[src/rtl/pla_cos_sweep_if.sv]
// rtl/pla_cos_sweep_if.sv - sweep engine <-> pla_cos / readout bundle
// Optional cksum signal is present when PLA_COS_SWEEP_CKSUM_EN is defined.
interface pla_cos_sweep_if #(
  parameter int WI1 = 4,
  parameter int WF1 = 12,
  parameter int WI2 = 2,
  parameter int WF2 = 14,
  parameter int AW  = 8
);
  logic                        start;
  logic signed [WI1+WF1-1:0]   x_out;
  logic signed [WI2+WF2-1:0]   y_in;
  logic                        busy;
  logic                        done;
  logic        [AW-1:0]        wr_idx;
  logic        [AW-1:0]        rd_addr;
  logic signed [WI2+WF2-1:0]   rd_data;
`ifdef PLA_COS_SWEEP_CKSUM_EN
  logic        [15:0]          cksum;
`endif

  modport master (
    input  start, y_in, rd_addr,
    output x_out, busy, done, wr_idx, rd_data
`ifdef PLA_COS_SWEEP_CKSUM_EN
    , output cksum
`endif
  );

  modport slave (
    output start, y_in, rd_addr,
    input  x_out, busy, done, wr_idx, rd_data
`ifdef PLA_COS_SWEEP_CKSUM_EN
    , input cksum
`endif
  );
endinterface

[src/rtl/pla_cos_sweep.sv]
// rtl/pla_cos_sweep.sv - fixed-step phase sweep driver with per-step capture buffer
// Optional running checksum of captured samples: PLA_COS_SWEEP_CKSUM_EN.
module pla_cos_sweep #(
  parameter int WI1  = 4,
  parameter int WF1  = 12,
  parameter int WI2  = 2,
  parameter int WF2  = 14,
  parameter int STEP = 100,
  parameter int NPTS = 256,
  parameter int HOLD = 4,
  parameter int LAT  = 3,
  parameter int AW   = 8
) (
  input  logic             CLK,
  input  logic             RST,
  pla_cos_sweep_if.master  bus
);
  localparam int W1 = WI1 + WF1;
  localparam int W2 = WI2 + WF2;
  localparam int CW = (HOLD > 1) ? $clog2(HOLD) : 1;

  generate
    if (HOLD < LAT + 1) begin : g_bad_hold
      $error("pla_cos_sweep: HOLD must be at least LAT+1");
    end
    if (NPTS != 2**AW) begin : g_bad_depth
      $error("pla_cos_sweep: NPTS must equal 2**AW");
    end
  endgenerate

  typedef enum logic [1:0] {S_IDLE, S_RUN, S_DONE} state_t;

  state_t                r_state;
  state_t                w_next;
  logic signed [W1-1:0]  r_x_out;
  logic                  r_busy;
  logic                  r_done;
  logic        [AW-1:0]  r_wr_idx;
  logic        [CW-1:0]  r_cnt;
  logic signed [W2-1:0]  r_rd_data;
  logic signed [W2-1:0]  r_buf [NPTS];

  logic w_go;
  logic w_wr;
  logic w_last;

  // start only matters outside RUN; a pulse mid-sweep must not disturb it
  assign w_go   = bus.start && (r_state != S_RUN);
  assign w_wr   = (r_state == S_RUN) && (r_cnt == CW'(HOLD - 1));
  assign w_last = w_wr && (r_wr_idx == AW'(NPTS - 1));

  always_ff @(posedge CLK or posedge RST) begin
    if (RST) r_state <= S_IDLE;
    else     r_state <= w_next;
  end

  always_comb begin
    w_next = r_state;
    case (r_state)
      S_IDLE:  if (bus.start) w_next = S_RUN;
      S_RUN:   if (w_last)    w_next = S_DONE;
      S_DONE:  if (bus.start) w_next = S_RUN;
      default: w_next = S_IDLE;
    endcase
  end

  always_ff @(posedge CLK or posedge RST) begin
    if (RST) begin
      r_x_out  <= '0;
      r_busy   <= 1'b0;
      r_done   <= 1'b0;
      r_wr_idx <= '0;
      r_cnt    <= '0;
    end else if (w_go) begin
      r_x_out  <= '0;
      r_busy   <= 1'b1;
      r_done   <= 1'b0;
      r_wr_idx <= '0;
      r_cnt    <= '0;
    end else if (r_state == S_RUN) begin
      if (w_wr) begin
        r_cnt <= '0;
        if (w_last) begin
          r_busy <= 1'b0;
          r_done <= 1'b1;
        end else begin
          r_wr_idx <= r_wr_idx + 1'b1;
          r_x_out  <= r_x_out + W1'(STEP);
        end
      end else begin
        r_cnt <= r_cnt + 1'b1;
      end
    end
  end

  // Capture memory has no reset; its write enable is gated by the reset state
  always_ff @(posedge CLK) begin
    if (w_wr) r_buf[r_wr_idx] <= bus.y_in;
  end

  always_ff @(posedge CLK or posedge RST) begin
    if (RST) r_rd_data <= '0;
    else     r_rd_data <= r_buf[bus.rd_addr];
  end

`ifdef PLA_COS_SWEEP_CKSUM_EN
  logic [15:0] r_cksum;

  always_ff @(posedge CLK or posedge RST) begin
    if (RST)       r_cksum <= '0;
    else if (w_go) r_cksum <= '0;
    else if (w_wr) r_cksum <= r_cksum + 16'($unsigned(bus.y_in));
  end

  assign bus.cksum = r_cksum;
`endif

  assign bus.x_out   = r_x_out;
  assign bus.busy    = r_busy;
  assign bus.done    = r_done;
  assign bus.wr_idx  = r_wr_idx;
  assign bus.rd_data = r_rd_data;
endmodule

[src/flat_wrapper.sv]
// flat-port wrapper written by rule: the top's interface ports become plain ports
module pla_cos_sweep_flat 
#(
  parameter int WI1  = 4,
  parameter int WF1  = 12,
  parameter int WI2  = 2,
  parameter int WF2  = 14,
  parameter int STEP = 100,
  parameter int NPTS = 256,
  parameter int HOLD = 4,
  parameter int LAT  = 3,
  parameter int AW   = 8
)
  (CLK, RST, bus_start, bus_y_in, bus_rd_addr, bus_x_out, bus_busy, bus_done, bus_wr_idx, bus_rd_data);
  pla_cos_sweep_if #(.WI1(WI1), .WF1(WF1), .WI2(WI2), .WF2(WF2), .AW(AW)) bus_i ();
  input  logic CLK;
  input  logic RST;
  input wire logic [$bits(bus_i.start)-1:0] bus_start;
  input wire logic [$bits(bus_i.y_in)-1:0] bus_y_in;
  input wire logic [$bits(bus_i.rd_addr)-1:0] bus_rd_addr;
  output wire logic [$bits(bus_i.x_out)-1:0] bus_x_out;
  output wire logic [$bits(bus_i.busy)-1:0] bus_busy;
  output wire logic [$bits(bus_i.done)-1:0] bus_done;
  output wire logic [$bits(bus_i.wr_idx)-1:0] bus_wr_idx;
  output wire logic [$bits(bus_i.rd_data)-1:0] bus_rd_data;
  assign bus_i.start = bus_start;
  assign bus_i.y_in = bus_y_in;
  assign bus_i.rd_addr = bus_rd_addr;
  assign bus_x_out = bus_i.x_out;
  assign bus_busy = bus_i.busy;
  assign bus_done = bus_i.done;
  assign bus_wr_idx = bus_i.wr_idx;
  assign bus_rd_data = bus_i.rd_data;
  pla_cos_sweep #(.WI1(WI1), .WF1(WF1), .WI2(WI2), .WF2(WF2), .STEP(STEP), .NPTS(NPTS), .HOLD(HOLD), .LAT(LAT), .AW(AW)) u_core (.CLK(CLK), .RST(RST), .bus(bus_i));
endmodule
[config.mk]
export PLATFORM = ihp-sg13g2
export DESIGN_NAME = pla_cos_sweep_flat
export DESIGN_NICKNAME = d
export VERILOG_FILES = /design/src/rtl/pla_cos_sweep_if.sv /design/src/rtl/pla_cos_sweep.sv /design/src/flat_wrapper.sv
export SDC_FILE = /design/constraint.sdc
export NUM_CORES = 2
export LEC_CHECK = 0
export BUFFER_PORTS_ARGS = -buffer_cell sg13g2_buf_4
export CORE_ASPECT_RATIO = 0.9
export CORE_MARGIN = 20
export CORE_UTILIZATION = 60
export CTS_BUF_LIST = sg13g2_buf_8
export DETAILED_ROUTE_END_ITERATION = 12
export PLACE_DENSITY = 0.92
export SLEW_MARGIN = 20
export SYNTH_ARGS = -nofsm -noshare
export SYNTH_HDL_FRONTEND = slang
export SYNTH_SLANG_ARGS = --single-unit
[constraint.sdc]
create_clock -name CLK -period 2.5 [get_ports CLK]
set_input_delay 0.5 -clock CLK [delete_from_list [all_inputs] [get_ports CLK]]
set_output_delay 0.5 -clock CLK [all_outputs]
set_load 0.005 [all_outputs]
==> results.json <==
{
  "drt-metal2-wl_um": 414000,
  "post_drt_wl_per_cell_um": 48.0,
  "root_buffer": "buf_8",
  "slew_headroom_pct": 72.2,
  "yosysMostFrequentCell": "mux2_1",
  "yosys.area.top_type": "dfrbpq_1",
  "syn_inst": 12581,
  "nWellTaps": 0,
  "yosysWarnings": 1,
  "power.leakage_nw": 15100,
  "rows": 193,
  "cts_tree": "done",
  "hold_violations": 0,
  "viasPerCell": 7.06,
  "gp_congestion": 0.578,
  "crit_path_frequent_cell": "buf_1",
  "setup_viol": 0,
  "drtIter0Drc": 12445,
  "critical_path.slowest_cell": "buf_4",
  "seq_power_share_pct": 63.8,
  "gr-total-overflow": 0,
  "power.density_nw_per_um2": 364,
  "die-area_um2": 661000,
  "grt_pass1_wl_um": 1240000,
  "fin_crit_sh_pct": 98.1,
  "ys_types": 42,
  "r2r-start": "u_core.bus.wr_idx[1]$_DFFE_PP0P_",
  "coreArea_um2": 594000,
  "fmax_mhz": 408,
  "io_buffers": 66,
  "worstPathRequired_ps": 2970,
  "avgSynthCellArea_um2": 28.5,
  "p_switching_mw": 27.5,
  "wl_metal4_um": 89100,
  "clockBufferDepth": 4,
  "ios": 69,
  "finalSetupTns_ps": 0,
  "initial_core_util_pct": 60.3,
  "synth_commonest_cells": "4282 x mux2_1, 4140 x dfrbpq_1, 1037 x mux4_1",
  "status": "complete, but fails checks",
  "rsz0062_at_grt": "no",
  "clock-sinks": 4140,
  "min_period_ps": 2450,
  "grt_max_degree": 17,
  "path_cells": "nand2b_1 -> buf_1 -> nor3_1 -> buf_4 -> buf_2 -> nand2_1 -> buf_1 -> mux2_1",
  "synth_top_area_share_pct": 56.6,
  "wl_metal3_um": 384000,
  "fin_skew_ps": 33.5,
  "antenna_found_initial": 9,
  "violations": "max-fanout violations",
  "crit_fanout": 15,
  "ys_seq_area_share_pct": 56.6,
  "first_pass_iters": 7,
  "endpoint_kind": "flop",
  "drv_fanout": 13,
  "die_x_um": 855,
  "finalCoreUtilization_pct": 69.0,
  "worstSetupStartpointType": "flop",
  "clk_pin_slew_ps": 40,
  "die_h_um": 773,
  "ir_worst_vdd_uv": 12000,
  "p_int_mw": 122,
  "hold_path.class": "input port to flop",
  "drv_slew": 0,
  "ys_seq_elements": 4140,
  "power_frac_clock_pct": 27.0,
  "routed_wl_um": 894000,
  "syn_area_um2": 359000,
  "htree_levels": 7,
  "grt_pass1_vias": 131582,
  "cts_made_buffers": 656,
  "drcViolationCount": 0,
  "final_layout_size_suffix_gt1_share_pct": 10.4,
  "fin_nets": 18504,
  "hold_path.startpoint": "bus_y_in[13]",
  "cap_violations": 0,
  "clock_latency_ps": 610,
  "detailed_place_hpwl_um": 655000,
  "syn2layout_area_growth_pct": 14.4,
  "vias": 131523,
  "netSwitchingFraction_pct": 18.4,
  "cpPeakStageDelay_ps": 330,
  "synth_flop_cell": "dfrbpq_1",
  "netlist_top_cells_area": "dfrbpq_1 57%, mux2_1 22%, mux4_1 11%",
  "tightestPinTransition_ps": 698,
  "critPathKind": "flop to flop",
  "combPwrFrac_pct": 9.2,
  "startpoint": "u_core.bus.wr_idx[1]$_DFFE_PP0P_",
  "cp.arrival_ps": 2930,
  "antenna_left": 0,
  "track_usage_pct": 16.6
}
-- final timing paths --
check | slack [ps] | to | depth (start not counted)
setup reg to reg | 50 | u_core.r_buf[241][7]$_DFFE_PP_ | 8
hold / removal | 210 | u_core.r_buf[142][13]$_DFFE_PP_ | 2
max in group asynchronous | 1390 | u_core.bus.x_out[11]$_DFFE_PP0P_ | 4
hold reg to reg | 300 | u_core.r_state[1]$_DFFE_PP0P_ | 2
setup / recovery | 50 | u_core.r_buf[241][7]$_DFFE_PP_ | 8
min in group asynchronous | 660 | u_core.bus.rd_data[6]$_DFF_PP0_ | 2
-- area by class of cell --
class | count | area (µm²)
clock buffer | 763 | 18000
clock inverter | 4 | 25.4
antenna | 32 | 174
inverter | 29 | 167
timing repair buffer | 2665 | 27300
tie | 4098 | 29700
fill | 22012 | 184000
multi-input combinational | 6887 | 132000
sequential | 4140 | 203000
-- sequential cells by signal, indices dropped and copies added, names as in the netlist --
register / count
u_core.bus.x_out: 14
u_core.bus.rd_data: 16
u_core.r_state: 2
u_core.bus.done: 1
u_core.bus.busy: 1
u_core.r_buf: 4096
u_core.r_cnt: 2
u_core.bus.wr_idx: 8
-- layout by cell type, fill, tap and decap left out, types with 207 or more instances in the layout --
master | synthesis | final
buf_1 | 514 | 1572
buf_8 | 414 | 1013
mux4_1 | 1037 | 1037
nand2_1 | 276 | 275
dfrbpq_1 | 4140 | 4140
mux2_1 | 4282 | 4282
buf_4 | 461 | 306
tiehi | 1 | 4096
o21ai_1 | 207 | 207
buf_2 | 76 | 517
-- stage by stage --
step | instance area (µm²) | cells | setup slack (ps) | hold WS [ps] | total power [mW]
CTS | 410000 | 18581 | 45.4 | 83.8 | 148
floorplan | 388000 | 16677 | 759 | 275 | 103
detailed placement | 392000 | 17813 | -353 | 291 | 109
global route | 410000 | 18598 | 5.87 | 71.6 | 152
finish | 410000 | 18618 | 46.7 | 209 | 149
global placement | 392000 | 17812 | -399 | 288 | 108
-- kinds of logic after synthesis --
kind of cell	after synthesis	share of synthesized area, %
buffers and inverters	1552	6.60
multiplexers	5319	32.7
AO/OA/AOI/OAI	539	1.57
AND/OR/NAND/NOR	1016	2.50
other	2	0.00405
XOR/XNOR	13	0.0526
flip-flops	4140	56.6
-- power by group through the flow --
| stage | clock (mW) | sequential (mW) | combinational, mW |
|---|---|---|---|
| floorplan | 0 | 94.8 | 8.61 |
| global placement | 0 | 95.6 | 12.4 |
| detailed placement | 0 | 95.8 | 12.7 |
| CTS | 39.5 | 95.2 | 13.1 |
| global route | 41.9 | 95.5 | 14.2 |
| finish | 40.4 | 95.3 | 13.7 |
-- worst max-delay path, delay by kind of cell (launching register included) --
kind | cells | cell delay, ps
buffers and inverters | 4 | 1070
multiplexers | 1 | 200
flip-flops | 1 | 320
AND/OR/NAND/NOR | 3 | 730
-- routing by layer --
layer,track usage (%),part of all wire [%],vias up
Metal3,26.2,43,8245
Metal5,0.291,0.81,-
Metal4,2.98,10,385
Metal2,38.3,46,64342
Metal1,-,-,58551
-- timing repair --
action	CTS	global route
hold buffers	1	0
setup buffers	0	5
endpoints found under the setup margin	0	39
gates resized for setup	0	2
endpoints found under the hold margin	4	0
No activity file was read; power rests on OpenSTA's default activity.
